Note: the PDK is modified. The flow below ran on IHP SG13G2 with a modified .lib file, in which the cells' delays, pin capacitances and power were randomly rescaled. The results are therefore not those of the original IHP SG13G2. The other PDK files (.lef, .gds, wire RC) are unchanged.

### src/rtl/spi_master_ctrl.sv
// SPI master: turns one-cycle host requests into framed SS_n/MOSI/MISO transactions.
// Optional SPI_MASTER_SEQ_CHK_EN adds seq_err for out-of-order rd-addr/rd-data requests.
module spi_master_ctrl #(
  parameter int RD_WAIT = 2,
  parameter int GAP     = 1
) (
  input  logic       clk,
  input  logic       rst,
  input  logic       start,
  input  logic [1:0] cmd,
  input  logic [7:0] din,
  output logic       busy,
  output logic       done,
  output logic [7:0] dout,
  output logic       dout_valid,
  output logic       SS_n,
  output logic       MOSI,
  input  logic       MISO
`ifdef SPI_MASTER_SEQ_CHK_EN
  ,
  output logic       seq_err
`endif
);

  typedef enum logic [2:0] {S_IDLE, S_CHK, S_SHIFT, S_WAIT, S_RECV, S_GAP} state_t;

  state_t     state_q;
  logic [9:0] shreg_q;
  logic [7:0] rx_q, dout_q;
  logic [1:0] cmd_q;
  logic [3:0] bit_cnt_q;
  logic [2:0] gap_cnt_q;
  logic       busy_q, done_q, dv_q, ss_n_q, mosi_q;
  logic       accept;

  // busy drops in the last GAP cycle so a waiting start lands exactly GAP cycles after SS_n rises
  assign accept = start && !busy_q;

  always_ff @(posedge clk or posedge rst) begin
    if (rst) begin
      state_q   <= S_IDLE;
      shreg_q   <= '0;
      rx_q      <= '0;
      dout_q    <= '0;
      cmd_q     <= '0;
      bit_cnt_q <= '0;
      gap_cnt_q <= '0;
      busy_q    <= 1'b0;
      done_q    <= 1'b0;
      dv_q      <= 1'b0;
      ss_n_q    <= 1'b1;
      mosi_q    <= 1'b0;
    end else begin
      done_q <= 1'b0;
      dv_q   <= 1'b0;
      if (accept) begin
        state_q   <= S_CHK;
        shreg_q   <= {cmd, din};
        cmd_q     <= cmd;
        mosi_q    <= cmd[1];
        ss_n_q    <= 1'b0;
        busy_q    <= 1'b1;
        bit_cnt_q <= '0;
      end else begin
        case (state_q)
          S_CHK: begin
            state_q   <= S_SHIFT;
            mosi_q    <= shreg_q[9];
            shreg_q   <= {shreg_q[8:0], 1'b0};
            bit_cnt_q <= '0;
          end
          S_SHIFT: begin
            if (bit_cnt_q == 4'd9) begin
              mosi_q    <= 1'b0;
              bit_cnt_q <= '0;
              if (cmd_q == 2'b11) begin
                state_q <= S_WAIT;
              end else begin
                state_q   <= S_GAP;
                ss_n_q    <= 1'b1;
                done_q    <= 1'b1;
                gap_cnt_q <= 3'd1;
                busy_q    <= (GAP != 1);
              end
            end else begin
              mosi_q    <= shreg_q[9];
              shreg_q   <= {shreg_q[8:0], 1'b0};
              bit_cnt_q <= bit_cnt_q + 4'd1;
            end
          end
          S_WAIT: begin
            if (bit_cnt_q == 4'(RD_WAIT - 1)) begin
              state_q   <= S_RECV;
              bit_cnt_q <= '0;
            end else begin
              bit_cnt_q <= bit_cnt_q + 4'd1;
            end
          end
          S_RECV: begin
            rx_q <= {rx_q[6:0], MISO};
            if (bit_cnt_q == 4'd7) begin
              dout_q    <= {rx_q[6:0], MISO};
              dv_q      <= 1'b1;
              done_q    <= 1'b1;
              ss_n_q    <= 1'b1;
              state_q   <= S_GAP;
              gap_cnt_q <= 3'd1;
              busy_q    <= (GAP != 1);
            end else begin
              bit_cnt_q <= bit_cnt_q + 4'd1;
            end
          end
          S_GAP: begin
            if (gap_cnt_q >= 3'(GAP)) begin
              state_q <= S_IDLE;
            end else begin
              gap_cnt_q <= gap_cnt_q + 3'd1;
              busy_q    <= ((gap_cnt_q + 3'd1) != 3'(GAP));
            end
          end
          default: state_q <= S_IDLE;
        endcase
      end
    end
  end

  assign busy       = busy_q;
  assign done       = done_q;
  assign dout       = dout_q;
  assign dout_valid = dv_q;
  assign SS_n       = ss_n_q;
  assign MOSI       = mosi_q;

`ifdef SPI_MASTER_SEQ_CHK_EN
  logic rd_armed_q, seq_err_q, armed_eff;

  // Completion and a back-to-back accept can share an edge, so judge against the updated flag
  always_comb begin
    armed_eff = rd_armed_q;
    if (done_q && cmd_q == 2'b10) armed_eff = 1'b1;
    if (done_q && cmd_q == 2'b11) armed_eff = 1'b0;
  end

  always_ff @(posedge clk or posedge rst) begin
    if (rst) begin
      rd_armed_q <= 1'b0;
      seq_err_q  <= 1'b0;
    end else begin
      rd_armed_q <= armed_eff;
      seq_err_q  <= accept && ((cmd == 2'b11 && !armed_eff) || (cmd == 2'b10 && armed_eff));
    end
  end

  assign seq_err = seq_err_q;
`endif

endmodule

### config.mk
export PLATFORM = ihp-sg13g2
export DESIGN_NAME = spi_master_ctrl
export DESIGN_NICKNAME = d
export VERILOG_FILES = /design/src/rtl/spi_master_ctrl.sv
export SDC_FILE = /design/constraint.sdc
export NUM_CORES = 1
export LEC_CHECK = 0
export BUFFER_PORTS_ARGS = -buffer_cell sg13g2_buf_1
export CAP_MARGIN = 25
export CORE_MARGIN = 25
export CORE_UTILIZATION = 40
export DETAILED_ROUTE_END_ITERATION = 16
export LIB_FILES = /design/modified/sg13g2_stdcell_typ_1p20V_25C.lib
export PLACE_DENSITY = 0.59
export SKIP_CTS_REPAIR_TIMING = 1
export SYNTH_ARGS = -nofsm -noshare
export SYNTH_HDL_FRONTEND = slang
export SYNTH_SLANG_ARGS = --single-unit
### constraint.sdc
create_clock -name clk -period 0.9 [get_ports clk]
set_clock_uncertainty 0.05 [all_clocks]
set_input_delay 0.09 -clock clk [delete_from_list [all_inputs] [get_ports clk]]
set_output_delay 0.09 -clock clk [all_outputs]
set_load 0.02 [all_outputs]
### ihp-sg13g2_excerpts/config.mk
# From ihp-sg13g2/config.mk (excerpt)
# The design's config.mk overrides what is set with ?=.
export DONT_USE_CELLS += \
sg13g2_lgcp_1 \
sg13g2_sighold \
sg13g2_slgcp_1 \
sg13g2_dfrbp_2
export IO_PLACER_V ?= Metal2
export IO_PLACER_H ?= Metal3
export MIN_ROUTING_LAYER    ?= Metal2
export MAX_ROUTING_LAYER    ?= Metal5
### ihp-sg13g2_excerpts/tech.lef
# From ihp-sg13g2/lef/sg13g2_tech.lef (excerpt)
LAYER Metal1
  TYPE ROUTING ;
  DIRECTION HORIZONTAL ;
  PITCH 0.42 ;
  WIDTH 0.16 ;
END Metal1
LAYER Metal2
  TYPE ROUTING ;
  DIRECTION VERTICAL ;
  PITCH 0.48 ;
  WIDTH 0.20 ;
END Metal2
LAYER Metal3
  TYPE ROUTING ;
  DIRECTION HORIZONTAL ;
  PITCH 0.42 ;
  WIDTH 0.20 ;
END Metal3
LAYER Metal4
  TYPE ROUTING ;
  DIRECTION VERTICAL ;
  PITCH 0.48 ;
  WIDTH 0.20 ;
END Metal4
LAYER Metal5
  TYPE ROUTING ;
  DIRECTION HORIZONTAL ;
  PITCH 0.42 ;
  WIDTH 0.20 ;
END Metal5
# From ihp-sg13g2/lef/sg13g2_stdcell.lef (excerpt)
SITE CoreSite
  CLASS CORE ;
  SIZE 0.48 BY 3.78 ;
END CoreSite
### ihp-sg13g2_excerpts/setRC.tcl
# From ihp-sg13g2/setRC.tcl (excerpt)
# Resistance in kohm and capacitance in pF, per um of wire. Final timing uses extracted values instead.
set_layer_rc -layer Metal2 -resistance 2.53519E-03 -capacitance 1.69121E-04
set_layer_rc -layer Metal3 -resistance 1.54329E-03 -capacitance 1.82832E-04
set_layer_rc -layer Metal4 -resistance 6.31424E-04 -capacitance 1.66454E-04
set_layer_rc -layer Metal5 -resistance 6.84051E-04 -capacitance 8.57431E-05
set_wire_rc -signal -resistance 2.07259E-03 -capacitance 1.73072E-04
set_wire_rc -clock -resistance 2.48603E-03 -capacitance 1.44812E-04
### ihp-sg13g2_excerpts/modified/cells.lib
/* Modified .lib (not the original IHP SG13G2 values) */
/* Excerpt of the modified library that the flow read. Cells: for some kinds of gate, the type with
   the most instances after synthesis of run 1. It also covers part of the worst setup path after
   layout of run 1. Delay tables are given for some arcs of that path, cut to the rows and columns
   near its slews and loads. Of an arc's conditions, only those that set its delay on the path are
   kept. Further tables are examples, with their first few index points only. Other cells,
   attributes and tables are omitted. */
/* /design/modified/sg13g2_stdcell_typ_1p20V_25C.lib (modified) */
library (sg13g2_stdcell_typ_1p20V_25C) {
  delay_model : table_lookup;
  capacitive_load_unit (1,pf);
  leakage_power_unit : "1pW";
  time_unit : "1ns";
  voltage_unit : "1V";
  input_threshold_pct_fall : 50;
  input_threshold_pct_rise : 50;
  nom_voltage : 1.2;
  output_threshold_pct_fall : 50;
  output_threshold_pct_rise : 50;
  slew_lower_threshold_pct_fall : 20;
  slew_lower_threshold_pct_rise : 20;
  slew_upper_threshold_pct_fall : 80;
  slew_upper_threshold_pct_rise : 80;
  power_lut_template (POWER_7x7ds1) {
    variable_1 : input_transition_time;
    variable_2 : total_output_net_capacitance;
  }
  lu_table_template (TIMING_DELAY_7x7ds1) {
    variable_1 : input_net_transition;
    variable_2 : total_output_net_capacitance;
  }
  power_lut_template (passive_POWER_7x1ds1) {
    variable_1 : input_transition_time;
  }
  cell (sg13g2_a21oi_1) {
    area : 9.072;
    cell_leakage_power : 92.7264;
    pin (Y) {
      direction : "output";
      function : "!((A1*A2)+B1)";
    }
    pin (A1) {
      direction : "input";
      capacitance : 0.00274267;
      rise_capacitance : 0.00271719;
      fall_capacitance : 0.00276815;
    }
    pin (A2) {
      direction : "input";
      capacitance : 0.00277504;
      rise_capacitance : 0.0028172;
      fall_capacitance : 0.00273288;
    }
    pin (B1) {
      direction : "input";
      capacitance : 0.00261924;
      rise_capacitance : 0.00268341;
      fall_capacitance : 0.00255509;
    }
  }
  cell (sg13g2_a221oi_1) {
    area : 14.5152;
    pin (Y) {
      direction : "output";
      function : "!((A1*A2)+(B1*B2)+C1)";
      timing () {
        related_pin : "C1";
        timing_sense : negative_unate;
        timing_type : combinational;
        when : "(!A1 * !A2 * B1 * !B2)";
        cell_fall (TIMING_DELAY_7x7ds1) {
          index_1 ("0.0186, 0.0966, 0.174, 0.3294");
          index_2 ("0.001, 0.0234");
          values ( \
            "0.0130864, 0.0398627", \
            "0.026128, 0.0640858", \
            "0.0331724, 0.0823404", \
            "0.0423984, 0.109826" \
          );
        }
      }
    }
    pin (A1) {
      direction : "input";
      capacitance : 0.00269956;
      rise_capacitance : 0.00267654;
      fall_capacitance : 0.00272258;
    }
    pin (A2) {
      direction : "input";
      capacitance : 0.00273225;
      rise_capacitance : 0.00277619;
      fall_capacitance : 0.00268831;
    }
    pin (B1) {
      direction : "input";
      capacitance : 0.00266132;
      rise_capacitance : 0.00265375;
      fall_capacitance : 0.00266889;
    }
    pin (B2) {
      direction : "input";
      capacitance : 0.00274874;
      rise_capacitance : 0.00280758;
      fall_capacitance : 0.00268991;
    }
    pin (C1) {
      direction : "input";
      capacitance : 0.00259887;
      rise_capacitance : 0.00266937;
      fall_capacitance : 0.00252837;
    }
  }
  cell (sg13g2_and2_1) {
    area : 9.072;
    cell_leakage_power : 88.0704;
    pin (X) {
      direction : "output";
      function : "(A*B)";
      timing () {
        related_pin : "A";
        timing_sense : positive_unate;
        timing_type : combinational;
        cell_rise (TIMING_DELAY_7x7ds1) {
          index_1 ("0.0186, 0.0966");
          index_2 ("0.001, 0.0234, 0.039");
          values ( \
            "0.0424304, 0.0864525, 0.114422", \
            "0.0630318, 0.107677, 0.135598" \
          );
        }
      }
    }
    pin (A) {
      direction : "input";
      capacitance : 0.00259341;
      rise_capacitance : 0.00259526;
      fall_capacitance : 0.00259155;
    }
    pin (B) {
      direction : "input";
      capacitance : 0.00258684;
      rise_capacitance : 0.00264129;
      fall_capacitance : 0.00253239;
    }
  }
  cell (sg13g2_buf_1) {
    area : 7.2576;
    pin (X) {
      direction : "output";
      function : "A";
      timing () {
        related_pin : "A";
        timing_sense : positive_unate;
        timing_type : combinational;
        cell_rise (TIMING_DELAY_7x7ds1) {
          index_1 ("0.0186, 0.0966");
          index_2 ("0.001, 0.0234, 0.039");
          values ( \
            "0.0367787, 0.0853331, 0.117579", \
            "0.061401, 0.110429, 0.142727" \
          );
        }
      }
    }
    pin (A) {
      direction : "input";
      capacitance : 0.0024671;
      rise_capacitance : 0.00249908;
      fall_capacitance : 0.00243511;
    }
  }
  cell (sg13g2_buf_2) {
    area : 9.072;
    pin (X) {
      direction : "output";
      function : "A";
      timing () {
        related_pin : "A";
        timing_sense : positive_unate;
        timing_type : combinational;
        cell_fall (TIMING_DELAY_7x7ds1) {
          index_1 ("0.0186, 0.0966");
          index_2 ("0.001, 0.0468");
          values ( \
            "0.0451753, 0.0907003", \
            "0.0720232, 0.11851" \
          );
        }
      }
    }
    pin (A) {
      direction : "input";
      capacitance : 0.00285499;
      rise_capacitance : 0.00290267;
      fall_capacitance : 0.00280732;
    }
  }
  cell (sg13g2_buf_4) {
    area : 14.5152;
    cell_leakage_power : 330.607;
    pin (X) {
      direction : "output";
      function : "A";
    }
    pin (A) {
      direction : "input";
      capacitance : 0.00403534;
      rise_capacitance : 0.00420653;
      fall_capacitance : 0.00386417;
    }
  }
  cell (sg13g2_dfrbpq_1) {
    area : 48.9888;
    cell_leakage_power : 270.573;
    pin (Q) {
      direction : "output";
      function : "IQ";
      timing () {
        related_pin : "CLK";
        timing_sense : non_unate;
        timing_type : rising_edge;
        cell_rise (TIMING_DELAY_7x7ds1) {
          index_1 ("0.0186, 0.0966, 0.174");
          index_2 ("0.001, 0.0234, 0.039");
          values ( \
            "0.114108, 0.161736, 0.193357", \
            "0.141535, 0.189582, 0.221288", \
            "0.160273, 0.208232, 0.23993" \
          );
        }
      }
    }
    pin (CLK) {
      direction : "input";
      capacitance : 0.00265889;
      rise_capacitance : 0.00285058;
      fall_capacitance : 0.00243526;
      internal_power () {
        rise_power (passive_POWER_7x1ds1) {
          index_1 ("0.0186, 0.0966, 0.174");
          values ( \
            "0.0115991, 0.0111935, 0.0112212" \
          );
        }
      }
    }
    pin (D) {
      direction : "input";
      capacitance : 0.00136284;
      rise_capacitance : 0.00135315;
      fall_capacitance : 0.00137253;
    }
    pin (RESET_B) {
      direction : "input";
      capacitance : 0.00488319;
      rise_capacitance : 0.00489273;
      fall_capacitance : 0.00487524;
    }
    ff (IQ,IQN) {
      clear : "RESET_B'";
      clocked_on : "CLK";
      next_state : "D";
    }
  }
  cell (sg13g2_dlygate4sd3_1) {
    area : 16.3296;
    pin (X) {
      direction : "output";
      function : "A";
      timing () {
        related_pin : "A";
        timing_sense : positive_unate;
        timing_type : combinational;
        cell_rise (TIMING_DELAY_7x7ds1) {
          index_1 ("0.0186, 0.0966");
          index_2 ("0.001, 0.0234, 0.039");
          values ( \
            "0.255338, 0.312987, 0.346171", \
            "0.285395, 0.343072, 0.376196" \
          );
        }
      }
    }
    pin (A) {
      direction : "input";
      capacitance : 0.00163691;
      rise_capacitance : 0.00161664;
      fall_capacitance : 0.00165718;
    }
  }
  cell (sg13g2_inv_1) {
    area : 5.4432;
    cell_leakage_power : 45.9923;
    pin (Y) {
      direction : "output";
      function : "!(A)";
      timing () {
        related_pin : "A";
        timing_sense : negative_unate;
        timing_type : combinational;
        cell_rise (TIMING_DELAY_7x7ds1) {
          index_1 ("0.0186, 0.0966, 0.174");
          index_2 ("0.001, 0.0234, 0.039");
          values ( \
            "0.0127501, 0.0526361, 0.0794449", \
            "0.0246967, 0.078975, 0.106852", \
            "0.0306648, 0.0998386, 0.130967" \
          );
        }
      }
    }
    pin (A) {
      direction : "input";
      capacitance : 0.00272408;
      rise_capacitance : 0.00277324;
      fall_capacitance : 0.00267492;
    }
  }
  cell (sg13g2_mux2_1) {
    area : 18.144;
    cell_leakage_power : 197.071;
    pin (X) {
      direction : "output";
      function : "(!S*A0)+(S*A1)";
      timing () {
        related_pin : "A0";
        timing_sense : positive_unate;
        timing_type : combinational;
        cell_rise (TIMING_DELAY_7x7ds1) {
          index_1 ("0.0186, 0.0966, 0.174");
          index_2 ("0.001, 0.0234");
          values ( \
            "0.0412141, 0.0780547", \
            "0.0597405, 0.0967547", \
            "0.0723476, 0.109828" \
          );
        }
      }
      internal_power () {
        related_pin : "S";
        rise_power (POWER_7x7ds1) {
          index_1 ("0.0186, 0.0966");
          index_2 ("0.001, 0.0234, 0.039");
          values ( \
            "0.00880447, 0.00917365, 0.00920032", \
            "0.00871587, 0.00906633, 0.00912298" \
          );
        }
      }
    }
    pin (A0) {
      direction : "input";
      capacitance : 0.00291958;
      rise_capacitance : 0.00296416;
      fall_capacitance : 0.00287498;
    }
    pin (A1) {
      direction : "input";
      capacitance : 0.00302884;
      rise_capacitance : 0.00307325;
      fall_capacitance : 0.00298444;
    }
    pin (S) {
      direction : "input";
      capacitance : 0.00530283;
      rise_capacitance : 0.00535142;
      fall_capacitance : 0.00525423;
    }
  }
  cell (sg13g2_nand2b_1) {
    area : 9.072;
    cell_leakage_power : 74.5984;
    pin (Y) {
      direction : "output";
      function : "!(!A_N*B)";
      timing () {
        related_pin : "A_N";
        timing_sense : positive_unate;
        timing_type : combinational;
        cell_rise (TIMING_DELAY_7x7ds1) {
          index_1 ("0.0186, 0.0966");
          index_2 ("0.001, 0.0234, 0.039");
          values ( \
            "0.0322957, 0.0728891, 0.0998721", \
            "0.0529735, 0.0939207, 0.12102" \
          );
        }
      }
      internal_power () {
        related_pin : "B";
        rise_power (POWER_7x7ds1) {
          index_1 ("0.0186, 0.0966, 0.174");
          index_2 ("0.001, 0.0234");
          values ( \
            "0.00140559, 0.00151093", \
            "0.00130605, 0.00142018", \
            "0.00139576, 0.00137867" \
          );
        }
      }
    }
    pin (A_N) {
      direction : "input";
      capacitance : 0.00224218;
      rise_capacitance : 0.0022721;
      fall_capacitance : 0.00221226;
    }
    pin (B) {
      direction : "input";
      capacitance : 0.00302537;
      rise_capacitance : 0.00314371;
      fall_capacitance : 0.00290704;
    }
  }
  cell (sg13g2_nor2_1) {
    area : 7.2576;
    cell_leakage_power : 92.0451;
    pin (Y) {
      direction : "output";
      function : "!(A+B)";
      timing () {
        related_pin : "A";
        timing_sense : negative_unate;
        timing_type : combinational;
        cell_rise (TIMING_DELAY_7x7ds1) {
          index_1 ("0.0186, 0.0966");
          index_2 ("0.001, 0.0234, 0.039");
          values ( \
            "0.0276856, 0.114125, 0.173379", \
            "0.043303, 0.134666, 0.19412" \
          );
        }
      }
    }
    pin (A) {
      direction : "input";
      capacitance : 0.00261498;
      rise_capacitance : 0.00259047;
      fall_capacitance : 0.00263949;
    }
    pin (B) {
      direction : "input";
      capacitance : 0.00251039;
      rise_capacitance : 0.00257378;
      fall_capacitance : 0.00244699;
    }
  }
  cell (sg13g2_nor2b_1) {
    area : 9.072;
    pin (Y) {
      direction : "output";
      function : "!(A+!B_N)";
      timing () {
        related_pin : "B_N";
        timing_sense : positive_unate;
        timing_type : combinational;
        cell_rise (TIMING_DELAY_7x7ds1) {
          index_1 ("0.0186, 0.0966");
          index_2 ("0.001, 0.0234, 0.039");
          values ( \
            "0.0474478, 0.134111, 0.193376", \
            "0.0695831, 0.15641, 0.215857" \
          );
        }
      }
    }
    pin (A) {
      direction : "input";
      capacitance : 0.00251419;
      rise_capacitance : 0.00257775;
      fall_capacitance : 0.00245064;
    }
    pin (B_N) {
      direction : "input";
      capacitance : 0.0019487;
      rise_capacitance : 0.00197467;
      fall_capacitance : 0.00192274;
    }
  }
  cell (sg13g2_o21ai_1) {
    area : 9.072;
    cell_leakage_power : 78.5168;
    pin (Y) {
      direction : "output";
      function : "!((A1+A2)*B1)";
      timing () {
        related_pin : "A1";
        timing_sense : negative_unate;
        timing_type : combinational;
        cell_rise (TIMING_DELAY_7x7ds1) {
          index_1 ("0.0186, 0.0966");
          index_2 ("0.001, 0.0234, 0.039");
          values ( \
            "0.0347576, 0.116286, 0.172112", \
            "0.0495811, 0.133137, 0.189109" \
          );
        }
      }
    }
    pin (A1) {
      direction : "input";
      capacitance : 0.00286582;
      rise_capacitance : 0.00294455;
      fall_capacitance : 0.00278708;
    }
    pin (A2) {
      direction : "input";
      capacitance : 0.00283951;
      rise_capacitance : 0.00299841;
      fall_capacitance : 0.00268061;
    }
    pin (B1) {
      direction : "input";
      capacitance : 0.00272819;
      rise_capacitance : 0.00280468;
      fall_capacitance : 0.00265169;
    }
  }
  cell (sg13g2_or2_1) {
    area : 9.072;
    cell_leakage_power : 87.3202;
    pin (X) {
      direction : "output";
      function : "(A+B)";
      timing () {
        related_pin : "A";
        timing_sense : positive_unate;
        timing_type : combinational;
        cell_rise (TIMING_DELAY_7x7ds1) {
          index_1 ("0.0186, 0.0966");
          index_2 ("0.001, 0.0234, 0.039");
          values ( \
            "0.0360747, 0.0782982, 0.106095", \
            "0.0598595, 0.102418, 0.130249" \
          );
        }
      }
    }
    pin (A) {
      direction : "input";
      capacitance : 0.00269094;
      rise_capacitance : 0.00268064;
      fall_capacitance : 0.00270123;
    }
    pin (B) {
      direction : "input";
      capacitance : 0.00250386;
      rise_capacitance : 0.00256037;
      fall_capacitance : 0.00244734;
    }
  }
}
# results with the modified .lib
### Yosys cells after proc, flatten, opt, wreduce, memory -nomap -nowiden

Index checks and enable logic that the tools add are counted.

* input bits: 14
* register bits: 42
* output and inout bits: 13
* logic and storage cells: 94

* muxes and demuxes: 41
* eq/ne operators: 22
* reduce and logical (&&, ||, !) cells: 15
* add/subtract/negate cells: 2
* bitwise logic cells: 1
* order comparisons: 1

Operator list (count)
* two-way mux 3 bit: 10
* != test 3 bit, second input constant: 8
* two-way mux 10 bit: 2
* case mux 10 bit (2 select lines): 1
* two-way mux 1 bit: 17
* two-way mux 4 bit: 4
* case mux 4 bit (4 select lines): 1
* case mux 3 bit (5 select lines): 1
* case mux 3 bit (3 select lines): 1
* nonzero test 3 bit: 3
* != test 2 bit, second input constant: 4
* AND reduction 4 bit: 2
* equality test 3 x 2 -> 1 bit, second input constant: 2
* equality test 3 bit, second input constant: 2
* case mux 1 bit (2 select lines): 3
* AND reduction 2 bit: 3
* AND reduction 6 bit: 1
* AND reduction 5 bit: 1
* nonzero test 5 bit: 1
* adder 4 x 1 -> 4 bit, second input constant: 1
* equality test 4 x 1 -> 1 bit, second input constant: 1
* equality test 4 x 3 -> 1 bit, second input constant: 1
* equality test 4 bit, second input constant: 1
* nonzero test 4 bit: 1
* 10 further kinds: 10

### Logic depth before layout (Yosys ltp)

Gate-level depths: netlist of run 1.

* depth in word-level cells: 5
* mapped depth: 7
* mapped depth without buffers: 5

### Worst setup path after synthesis of run 1

Ideal clock, no wire load.

* path kind: register to register
* from: register bit_cnt_q[0]
* to: register gap_cnt_q[0]
* clock period less this slack: 0.724 ns
* cell stages (with the launch flop): 6
* arrival: 0.592 ns
* buffers on the path: 0
* data required time: 0.767 ns
* path slack: 0.176 ns
* library setup time: 0.083 ns
* cells stage by stage: dfrbpq_1 -> nor2b_2 -> and4_1 -> nand3_1 -> a221oi_1 -> or2_1

* longest elaborated chain between the ends: 3
* elaborated cells on any way between the ends: 5
* classes of those cells: eq/ne: 4; reduce/logical: 1

Ends and longest elaborated chain
* start, declared: line 31 `logic [3:0] bit_cnt_q;`
* start signal, assigned: line 88 `bit_cnt_q <= bit_cnt_q + 4'd1;`
* start signal, assigned: line 96 `bit_cnt_q <= bit_cnt_q + 4'd1;`
* start signal, assigned: line 110 `bit_cnt_q <= bit_cnt_q + 4'd1;`
* equality test 4 x 3 -> 1 bit / equality test 4 bit (equally long branches): line 101, 73
* != test 2 bit (no line)
* AND reduction 6 bit (no line) (*)
* end signal, assigned: line 117 `gap_cnt_q <= gap_cnt_q + 3'd1;`
* end, declared: line 32 `logic [2:0] gap_cnt_q;`

Every way passes the cells marked *; elsewhere a longest branch is shown, timed or not.
A chain may end at the register's enable or synchronous reset.

### Worst setup path after layout of run 1

* from: input port start
* to: register busy_q, in the netlist busy

* longest elaborated chain between the ends: 3
* elaborated cells on any way between the ends: 8
* classes of those cells: eq/ne: 4; mux: 1; reduce/logical: 3

Ends and longest elaborated chain
* start, declared: line 9 `input logic start,`
* logical AND 1 bit (*): line 37 `assign accept = start && !busy_q;`
* != test 3 bit (no line) / nonzero test 4 bit (equally long branches)
* AND reduction 5 bit (no line)
* end signal, assigned: line 83 `busy_q <= (GAP != 1);`
* end signal, assigned: line 108 `busy_q <= (GAP != 1);`
* end signal, assigned: line 118 `busy_q <= ((gap_cnt_q + 3'd1) != 3'(GAP));`
* end, declared: line 33 `logic busy_q, done_q, dv_q, ss_n_q, mosi_q;`

Marks and branches as above.

### Cells and area after synthesis of run 1, for the excerpt's cell types

Cells by type
* dfrbpq_1: count 42, area 2057.5 µm²
* mux2_1: count 33, area 598.8 µm²
* nand2b_1: count 9, area 81.6 µm²
* o21ai_1: count 9, area 81.6 µm²
* nor2_1: count 9, area 65.3 µm²
* a21oi_1: count 8, area 72.6 µm²
* inv_1: count 8, area 43.5 µm²
* nor2b_1: count 5, area 45.4 µm²
* a221oi_1: count 3, area 43.5 µm²
* buf_4: count 3, area 43.5 µm²
* and2_1: count 3, area 27.2 µm²
* or2_1: count 3, area 27.2 µm²
* buf_1: count 3, area 21.8 µm²
* buf_2: count 2, area 18.1 µm²
* types not in the excerpt (12): count 36, area 373.7 µm²
* all cells: count 176, area 3601.5 µm²

### Slew, load and delay along the final worst setup path of run 1

Loads are pin plus wire capacitance. Wire resistance can move a delay away from a plain table lookup.

* path kind: input to register
* arrival at the input port: 0.0900 ns

Arc by arc
* dlygate4sd3_1: pins A -> X, edge in and out rise -> rise, input wire delay 0.0000 ns, input transition 0.0001 ns, fanout 1, load 0.0030 pF, cell delay 0.2534 ns
* buf_1: pins A -> X, edge in and out rise -> rise, input wire delay 0.0000 ns, input transition 0.0256 ns, fanout 3, load 0.0102 pF, cell delay 0.0590 ns
* nor2b_1: pins B_N -> Y, edge in and out rise -> rise, input wire delay 0.0001 ns, input transition 0.0371 ns, fanout 2, load 0.0107 pF, cell delay 0.0900 ns
* buf_1: pins A -> X, edge in and out rise -> rise, input wire delay 0.0001 ns, input transition 0.0692 ns, fanout 6, load 0.0251 pF, cell delay 0.1051 ns
* buf_1: pins A -> X, edge in and out rise -> rise, input wire delay 0.0000 ns, input transition 0.0804 ns, fanout 7, load 0.0343 pF, cell delay 0.1275 ns
* a221oi_1: pins C1 -> Y, edge in and out rise -> fall, input wire delay 0.0002 ns, input transition 0.1075 ns, fanout 3, load 0.0122 pF, cell delay 0.0469 ns
* buf_2: pins A -> X, edge in and out fall -> fall, input wire delay 0.0002 ns, input transition 0.0634 ns, fanout 2, load 0.0088 pF, cell delay 0.0684 ns
* nor2_1: pins A -> Y, edge in and out fall -> rise, input wire delay 0.0001 ns, input transition 0.0204 ns, fanout 1, load 0.0020 pF, cell delay 0.0318 ns

* arrival: 0.8727 ns
* data required time: 0.9284 ns
* path slack: 0.0557 ns

# results with the modified .lib
==> impl_results.md, run 1 <==
* Die span in y at 145 um
* Vias/cell at 6.38
* Rel. slew slack at 93.6%
* Seq pwr share at 62.6%
* Vias post-DR at 1550
* Vias in the first global route at 1564
* Post-DP HPWL at ~4600 um
* Initial core utilization at 42.2%
* RSZ-0062 raised after global routing: no
* Final GP Congestion at 0.474
* Worst hold slack at 0.00886 ns
* Initial antenna violation count at 0
* Pins over their fanout limit at 0
* Yosys cell types at 26
* CTS Sinks at 42
* Setup violators final at 0
* Hold Crit Class: primary input to register
* Tcrit/Tclk final at between 90% and 100%
* Most common cell after layout, fill and taps aside: buf_1
* Post-synth net total at 190
* Cell row count at 24
* Fill count at just under 500
* Worst EP required at roughly 0.93 ns
* Largest net degree at the start of global routing at 9
* CP Launch Type: primary input
* Number of port buffers at 26
* Max-slew violation count at 0
* Hold Fails Final Rpt at 0
* Nets at ~250
* P per Cell Area at between 1000 and 1500 mW/mm^2
* Fmax at 1180 MHz
* Crit end category: register
* Tot GR Track Use at ~4.1%
* Final setup TNS at 0 ns
* Max Cap Viol at 0
* Clock Path Buffers at 2
* Length of routed Metal3 wiring at about 2800 um
* Drt initial violations at 107
* Pint at 0.00466 W
* WS Path Type: primary input to register
* Die width at approximately 140 um
* P_leak at 183 nW
* # IOs at 27
* CTS tree: built
* Worst-Skew Late Latency at 0.16 ns
* Commonest non-fill, non-tap cells in the layout: buf_1 (42), dfrbpq_1 (41), mux2_1 (33)
* Core area at 0.00853 sq mm
* Net switching power at 0.00129 W
* Area Overhead vs Synth at 18.9%
* Reg clk slew, reported paths at roughly 0.03 ns
* Combinational power share at 23.0%
* Die Area at 0.0210 sq mm
* WL Metal2 at 3210 um
* Placed Cells at 215
* Count of non-filler cells in the finished layout at 243
* Final ANT Viol Nets at 0
* DRC Markers at 0
* Mean area per synthesized cell at 20.5 sq um
* Yosys warns at 1
* Root Driver: buf_4
* Post-Syn Instances at 176
* Synthesized cell area at 0.00360 sq mm
* Period minus WS final at roughly 0.84 ns
* Crit-path max FO at 7
* Tap cell count at 0
* Num CTS Buffers at 9
* Crit path DAT at between 0.8 and 0.9 ns
* Share of cells above drive strength 1 at between 10% and 20%
* Antenna diode count at 0
* Sequential-to-total area share from yosys stat at 57.1%
* First-pass GRT wire length at 9880 um
* WL Metal4 at 151 um
* Clock share of power at 14.4%
* Overflow after GRT at 0
* Status: complete, no violations
* WL final at 6140 um
* Sw frac at 21.7%
* Peak VDD IR at 6.17 mV
* FF+latch count, synth at 42
* Drt wl/cell at 25.3 um
* Drt pass-1 iters at 4
* Worst-margin pin slew at 0.161 ns
* Clock H-tree levels at 3
routing by layer:
layer	vias to the layer above	global-route usage (%)	share of wire, %
Metal1	787	-	-
Metal2	719	10.3	52
Metal3	40	6.58	45
Metal4	4	0.0856	2.5
Metal5	-	0	0.081
final timing paths:
check,start,endpoint,slack [ns],cells past startpoint
hold reg to reg,gap_cnt_q[2],gap_cnt_q[2],0.14,1
setup reg to reg,bit_cnt_q[0],busy,0.09,6
max in group asynchronous,rst,rx_q[1],0.48,4
setup / recovery,start,busy,0.06,8
hold / removal,cmd[1],cmd_q[1],0.009,2
min in group asynchronous,rst,shreg_q[1],0.12,2
sequential cells by signal, summed over array words and instances (netlist names):
| signal | cells |
|---|---|
| gap_cnt_q | 3 |
| rx_q | 7 |
| done | 1 |
| state_q | 3 |
| dout | 8 |
| dout_valid | 1 |
| bit_cnt_q | 4 |
| cmd_q | 2 |
| MOSI | 1 |
| busy | 1 |
| SS_n | 1 |
| shreg_q | 10 |
synthesized netlist by cell type, drive strengths merged:
master	instances	area, sq um
dfrbpq	42	2060
mux2	33	599
nand2b	9	81.6
nor2	9	65.3
o21ai	9	81.6
a21oi	8	72.6
buf	8	83.5
inv	8	43.5
nand3	7	63.5
nor2b	7	70.8
nand2	6	43.5
a21o	4	50.8
nor3	4	36.3
a221oi	3	43.5
and2	3	27.2
nand4	3	32.7
or2	3	27.2
a22oi	2	21.7
and3	2	25.4
nand3b	2	25.4
nor4	2	21.8
and4	1	14.5
or3	1	12.7
stage by stage:
stage	instance area [sq um]	util [%]	power [W]	worst slack (ns)
2_1_floorplan	3600	-	0.00473	0.176
3_3_place_gp	3900	45.7	0.00503	0.111
3_5_place_dp	3900	45.7	0.00507	0.0518
4_1_cts	4090	47.9	0.00596	0.0288
5_1_grt	4280	50.2	0.00627	0.000771
6_report	4280	50.2	0.00595	0.0557
power by group through the flow:
stage	sequential (W)	combinational, W	clock (W)
floorplan	0.00370	0.00104	0
global placement	0.00373	0.00130	0
detailed placement	0.00375	0.00132	0
CTS	0.00373	0.00134	0.000893
global route	0.00379	0.00151	0.000973
finish	0.00373	0.00137	0.000856
critical path, cell delays in order:
cell and delay [ns]:
dlygate4sd3_1 0.25, buf_1 0.06, nor2b_1 0.09, buf_1 0.11
buf_1 0.13, a221oi_1 0.05, buf_2 0.07, nor2_1 0.03
logic make-up after synthesis:
family                 after synthesis  share of synthesized area [%]
flip-flops                          42                           57.1
AND/OR/NAND/NOR                     59                           15.2
multiplexers                        33                           16.6
AO/OA/AOI/OAI                       26                           7.50
buffers and inverters               16                           3.53
cell type report:
cell class              count  area (sq um)  share of cell area, %
repair buffers             60           579                   13.5
inverters                   8          43.5                   1.02
clock buffers              15           185                   4.32
multi-input cells         118          1420                   33.1
flip-flops and latches     42          2060                   48.1
(Power assumes the default switching activity.)
==> run 2, diff against run 1 <==
==> constraint.sdc (replaced) <==
create_clock -name clk -period 0.9 [get_ports clk]
set_clock_uncertainty 0.05 [all_clocks]
set_input_delay 0.135 -clock clk [delete_from_list [all_inputs] [get_ports clk]]
set_output_delay 0.135 -clock clk [all_outputs]
set_load 0.02 [all_outputs]
# results with the modified .lib
==> run 2 against run 1 <==
Effect of this change: largest power group unchanged; fmax shrank 0.17%; die area is the same; clock power grew 2%; count of clock-buffer cells in the layout is the same; via count shrank 7.4%; cell count shrank 5.3%; largest cell class unchanged; highest routed layer is now Metal4; sequential cell count is the same; critical endpoint is now gap_cnt_q[0]; sequential power is essentially flat.
==> impl_results.md, run 2 (synthesis gave the netlist of run 1 again) <==
* Worst EP required at 0.93 ns (about the same)
* Core area at 0.00853 sq mm (unchanged)
* Min-delay src: din[0]
* Hold Crit Class: primary input to register
* P per Cell Area at 1450 mW/mm^2 (+4.4%)
* Fill count at 500 (+2.5%)
* First-pass GRT wire length at 9540 um (-3.4%)
* Worst hold slack at 0.0299 ns (+0.0210 ns)
* WHS Path Cells at 3 (+1)
* Initial core utilization at 42.2% (unchanged)
* Vias post-DR at 1436 (-7.4%)
* Final setup TNS at 0 ns (unchanged)
* WS Path Type: register to register
* Vias in the first global route at 1541 (-1.5%)
* CTS Sinks at 42 (unchanged)
* Tap cell count at 0 (unchanged)
* Pins over their fanout limit at 0 (unchanged)
* CP Launch Type: register
* Drt initial violations at 80 (-25%)
* Worst-margin pin slew at 0.163 ns (+0.00178 ns)
* RSZ-0062 raised after global routing: no
* Number of port buffers at 26 (unchanged)
* Nets at 240 (-5.1%)
* Final ANT Viol Nets at 0 (unchanged)
* Worst reg-to-reg path cell count at 5 (-1)
* Die span in y at 145 um (unchanged)
* Crit. path cell count at 5 (-3)
* Clock H-tree levels at 3 (unchanged)
* Crit-path max FO at 8 (+1)
* Beginning of the critical path: bit_cnt_q[0]
* Vias/cell at 6.24 (-2.1%)
* Max-slew violation count at 0 (unchanged)
* Slowest cell on crit path: dfrbpq_1
* Initial antenna violation count at 0 (unchanged)
* Crit path DAT at 0.88 ns (about the same)
* Post-DP HPWL at 4630 um (-0.12%)
* Setup violators final at 0 (unchanged)
* WL Metal4 at 203 um (+34%)
* Drt pass-1 iters at 4 (unchanged)
* Root Driver: buf_4
* P_leak at 186 nW (+2.1%)
* Net switching power at 0.00130 W (+0.61%)
* Drt wl/cell at 25.8 um (+2.2%)
* Crit end category: register
* FF-to-FF Start: bit_cnt_q[0]
* WL Metal2 at 2990 um (-6.9%)
* Hold Fails Final Rpt at 0 (unchanged)
* Pint at 0.00463 W (-0.70%)
* Tcrit/Tclk final at 94.0% (+0.16 points)
* Commonest non-fill, non-tap cells in the layout: dfrbpq_1 (42), buf_1 (40), mux2_1 (33)
* Overflow after GRT at 0 (unchanged)
* Combinational power share at 22.5% (-0.5 points)
* Clock Path Buffers at 2 (unchanged)
* Most common cell after layout, fill and taps aside: dfrbpq_1
* Seq. cell area at 0.00206 sq mm (about the same)
* Seq pwr share at 62.8% (+0.2 points)
* Number of flip-flops in the largest register at 10 (unchanged)
* Length of routed Metal3 wiring at 2750 um (-1.0%)
* Area Overhead vs Synth at 13.5%
* Fmax at 1180 MHz (-0.17%)
* Most flop-heavy register: shreg_q
* Rel. slew slack at 93.5% (about the same)
* Reg clk slew, reported paths at 0.03 ns (about the same)
* Period minus WS final at 0.846 ns (+0.00140 ns)
* Tot GR Track Use at 4.05% (-0.075 points)
* WL final at 5940 um (-3.3%)
* Peak VDD IR at 11.6 mV (+87%)
* Num CTS Buffers at 9 (unchanged)
* Clock share of power at 14.7% (+0.3 points)
* # IOs at 27 (unchanged)
* Status: complete, no violations
* Crit path cell chain: nor2b_2 -> and4_1 -> nand3_1 -> a221oi_1 -> or2_1
* Largest net degree at the start of global routing at 9 (unchanged)
* Max Cap Viol at 0 (unchanged)
* Worst stage delay on the critical path at 0.18 ns (-0.07 ns)
* Worst-Skew Late Latency at 0.16 ns (about the same)
* Antenna diode count at 0 (unchanged)
* Die width at 145 um (unchanged)
* Footprint of the multi-input gates at 0.00142 sq mm (unchanged)
* CP bufs+invs at 0 (-5)
* Sw frac at 21.9% (+0.22 points)
* Final GP Congestion at 0.474 (about the same)
* Share of cells above drive strength 1 at 10.4% (+0.15 points)
* CTS tree: built
* DRC Markers at 0 (unchanged)
* Die Area at 0.0210 sq mm (unchanged)
* Crit-path leading delay family: simple AND/OR/NAND/NOR gates
* Cell row count at 24 (unchanged)
==> run 2: cell types whose count changed in the layout (fill, tap and decap cells not counted), sizes merged <==
cell | before | now
buf | 64 | 62
dlygate4sd3 | 11 | 0
==> run 2: final timing paths <==
kind | slack, ns | to
worst max-delay path | 0.05 | gap_cnt_q[0]
worst min-delay path | 0.03 | shreg_q[0]
worst max register to register | 0.05 | gap_cnt_q[0]
worst min register to register | 0.14 | gap_cnt_q[2]
max in group asynchronous | 0.46 | cmd_q[0]
min in group asynchronous | 0.15 | shreg_q[5]
==> run 2: layout make-up <==
class / instances / share of cell area (%)
clock buffer: 15 / 4.53
inverter: 8 / 1.07
timing repair buffer: 47 / 9.41
sequential: 42 / 50.3
multi-input combinational: 118 / 34.7
==> run 2: power by group through the flow <==
stage	sequential, W	combinational, W	clock, W
2_1_floorplan	0.00370	0.00104	0
3_3_place_gp	0.00373	0.00130	0
3_5_place_dp	0.00376	0.00133	0
4_1_cts	0.00373	0.00134	0.000902
5_1_grt	0.00378	0.00149	0.000981
6_report	0.00372	0.00133	0.000873
==> run 2: per-layer routing <==
metal   part of all wire, %  vias up  GRT usage (%)
Metal4                  3.4        0              0
Metal3                   46       38           6.66
Metal5                    0        -              0
Metal2                   50      639           9.91
Metal1                    -      759              -
==> run 2: worst reg2reg max path, stage delays in order, from the launching register on <==
cell      delay [ns]
dfrbpq_1        0.18
nor2b_2         0.12
and4_1          0.13
nand3_1         0.08
a221oi_1        0.14
or2_1           0.07
==> run 2: per-stage QoR <==
| step | total power [W] | instances | util (%) | setup WS [ns] | instance area (sq um) |
|---|---|---|---|---|---|
| floorplan | 0.00473 | 176 | - | 0.156 | 3600 |
| global placement | 0.00503 | 215 | 45.7 | 0.110 | 3900 |
| detailed placement | 0.00508 | 215 | 45.7 | 0.0770 | 3900 |
| CTS | 0.00597 | 230 | 47.9 | 0.0656 | 4090 |
| global route | 0.00626 | 230 | 47.9 | 0.000679 | 4090 |
| finish | 0.00593 | 230 | 47.9 | 0.0543 | 4090 |
==> run 3, diff against run 2 <==
--- a/config.mk
+++ b/config.mk
@@ -7,6 +7,7 @@
 export LEC_CHECK = 0
 export BUFFER_PORTS_ARGS = -buffer_cell sg13g2_buf_1
 export CAP_MARGIN = 25
+export CORE_ASPECT_RATIO = 1.5
 export CORE_MARGIN = 25
 export CORE_UTILIZATION = 40
 export DETAILED_ROUTE_END_ITERATION = 16
# results with the modified .lib
==> run 3 against run 2 <==
Effect of this change: wire length is 4.3% higher; sequential cell count is the same; cell count down 1.3%; clock power is 2% lower; fmax is 4.4% higher; sequential share of layout area increased by 0.52 points; critical path depth rose by 1; global-route usage grew 0.23 points; critical path type unchanged.
==> impl_results.md, run 3 (synthesis gave the netlist of run 1 again) <==
* Clock share of power at 14.4% (-0.3 points)
* Core area at 0.00871 sq mm (+2.0%)
* Clock H-tree levels at 3 (unchanged)
* CTS tree: built
* CTS Sinks at 42 (unchanged)
* DRC Markers at 0 (unchanged)
* Crit end category: register
* Setup violators final at 0 (unchanged)
* Hold Fails Final Rpt at 0 (unchanged)
* Status: complete, no violations
* Period minus WS final at 0.810 ns (-0.0359 ns)
* Worst stage delay on the critical path at 0.16 ns (-0.02 ns)
* Flop-to-flop setup slack at 0.09 ns (+0.04 ns)
* P per Cell Area at 1460 mW/mm^2 (+0.97%)
* Number of flip-flops in the largest register at 10 (unchanged)
* Combinational power share at 22.7% (+0.2 points)
* Root Driver: buf_4
* Most common cell after layout, fill and taps aside: dfrbpq_1
* # IOs at 27 (unchanged)
* Worst EP required at 0.93 ns (about the same)
* Tcrit/Tclk final at 90.0% (-4.0 points)
* Num CTS Buffers at 9 (unchanged)
* Placed Cells at 211 (-1.9%)
* RSZ-0062 raised after global routing: no
* Share of cells above drive strength 1 at 9.25% (-1.2 points)
* Vias post-DR at 1482 (+3.2%)
* Worst hold slack at 0.0235 ns (-0.00639 ns)
* Worst-margin pin slew at 0.179 ns (+0.0168 ns)
* Die Area at 0.0212 sq mm (+0.93%)
* Commonest non-fill, non-tap cells in the layout: dfrbpq_1 (42), buf_1 (41), mux2_1 (33)
* Initial core utilization at 41.4% (-0.84 points)
* Rel. slew slack at 92.8% (-0.67 points)
* Pint at 0.00463 W (about the same)
* Crit-path leading delay family: simple AND/OR/NAND/NOR gates
* FF-to-FF Start: bit_cnt_q[1]
* Final Cell Area at 0.00405 sq mm (-1.0%)
* Antenna diode count at 0 (unchanged)
* WS Path Type: register to register
* Vias in the first global route at 1509 (-2.1%)
* Pins over their fanout limit at 0 (unchanged)
* Peak VDD IR at 10.3 mV (-10%)
* Most flop-heavy register: shreg_q
* Hold Crit Class: primary input to register
* Initial antenna violation count at 0 (unchanged)
* Sw frac at 21.9% (about the same)
* Number of port buffers at 26 (unchanged)
* Reg clk slew, reported paths at 0.03 ns (about the same)
* Max Cap Viol at 0 (unchanged)
* Overflow after GRT at 0 (unchanged)
* Slowest cell on crit path: dfrbpq_1
* Post-DP HPWL at 4780 um (+3.3%)
* CP bufs+invs at 1 (+1)
* Net switching power at 0.00130 W (-0.11%)
* Crit path cell chain: nor2b_2 -> and4_1 -> nand3_1 -> a221oi_1 -> buf_2 -> or2_1
* Largest net degree at the start of global routing at 9 (unchanged)
* Count of non-filler cells in the finished layout at 227 (-1.3%)
* Clock Path Buffers at 2 (unchanged)
* Drt wl/cell at 27.3 um (+5.6%)
* CP Launch Type: register
* Vias/cell at 6.53 (+4.6%)
* Final GP Congestion at 0.510 (+7.6%)
* Nets at 237 (-1.3%)
* Final ANT Viol Nets at 0 (unchanged)
* Die width at 127 um (-12%)
* WL final at 6190 um (+4.3%)
* Fmax at 1230 MHz (+4.4%)
* Crit-path max FO at 7 (-1)
* Min-Delay Endpoint: shreg_q[0]
* Cell row count at 30 (+25%)
* FF-to-FF End: gap_cnt_q[0]
* Worst-Skew Late Latency at 0.17 ns (about the same)
* Worst reg-to-reg path cell count at 6 (+1)
* Drt pass-1 iters at 4 (unchanged)
* Area after DPL at 0.00385 sq mm (-1.4%)
* P_leak at 195 nW (+4.6%)
* Min-delay src: din[0]
* Tot GR Track Use at 4.28% (+0.23 points)
* Crit path DAT at 0.84 ns (-0.04 ns)
* Tap cell count at 0 (unchanged)
* First-pass GRT wire length at 9970 um (+4.5%)
* Drt initial violations at 69 (-14%)
* Seq pwr share at 62.9% (about the same)
* Final setup TNS at 0 ns (unchanged)
* Pwr Total at 0.00592 W (about the same)
* Area Overhead vs Synth at 12.3%
* Max-slew violation count at 0 (unchanged)
* Die span in y at 166 um (+15%)
* WHS Path Cells at 3 (unchanged)
[run 3: routing by layer]
metal | up-vias | share of wire [%] | wire length, um | track usage [%]
Metal4 | 2 | 1.9 | 116 | 0
Metal5 | - | 0.23 | 14 | 0
Metal3 | 29 | 42 | 2580 | 6.55
Metal1 | 752 | - | - | -
Metal2 | 699 | 56 | 3480 | 11.0
[run 3: per-stage QoR]
step	setup slack, ns	util [%]
6_report	0.0902	46.5
5_1_grt	0.0373	46.5
4_1_cts	0.0375	46.3
3_5_place_dp	0.0444	44.2
3_3_place_gp	0.0877	44.2
2_1_floorplan	0.156	-
[run 3: how the worst max path moves through the flow]
| stage | start | to | cells after the start |
|---|---|---|---|
| after floorplan | rst | MOSI | 1 |
| after global placement | state_q[0] | shreg_q[1] | 5 |
| after detailed placement | state_q[0] | shreg_q[1] | 5 |
| after CTS | state_q[0] | shreg_q[2] | 5 |
| after global routing | bit_cnt_q[1] | gap_cnt_q[0] | 6 |
| final | bit_cnt_q[1] | gap_cnt_q[0] | 6 |
[run 3: area by class of cell]
type                            count  area [sq um]
Clock buffer                       15           185
Sequential cell                    42          2060
Inverter                            8          43.5
Fill cell                         512          4660
Multi-Input combinational cell    118          1420
Timing Repair Buffer               44           339
[run 3: power groups by stage]
stage	Sequential [W]	Combinational, W	Clock (W)
after floorplan	0.00370	0.00104	0
after global placement	0.00373	0.00129	0
after detailed placement	0.00374	0.00132	0
after CTS	0.00373	0.00133	0.000876
after global routing	0.00379	0.00148	0.000962
final	0.00372	0.00135	0.000854
[run 3: worst min-delay path, cell delays in order]
cell	delay, ns
buf_1	0.04
inv_1	0.02
o21ai_1	0.02
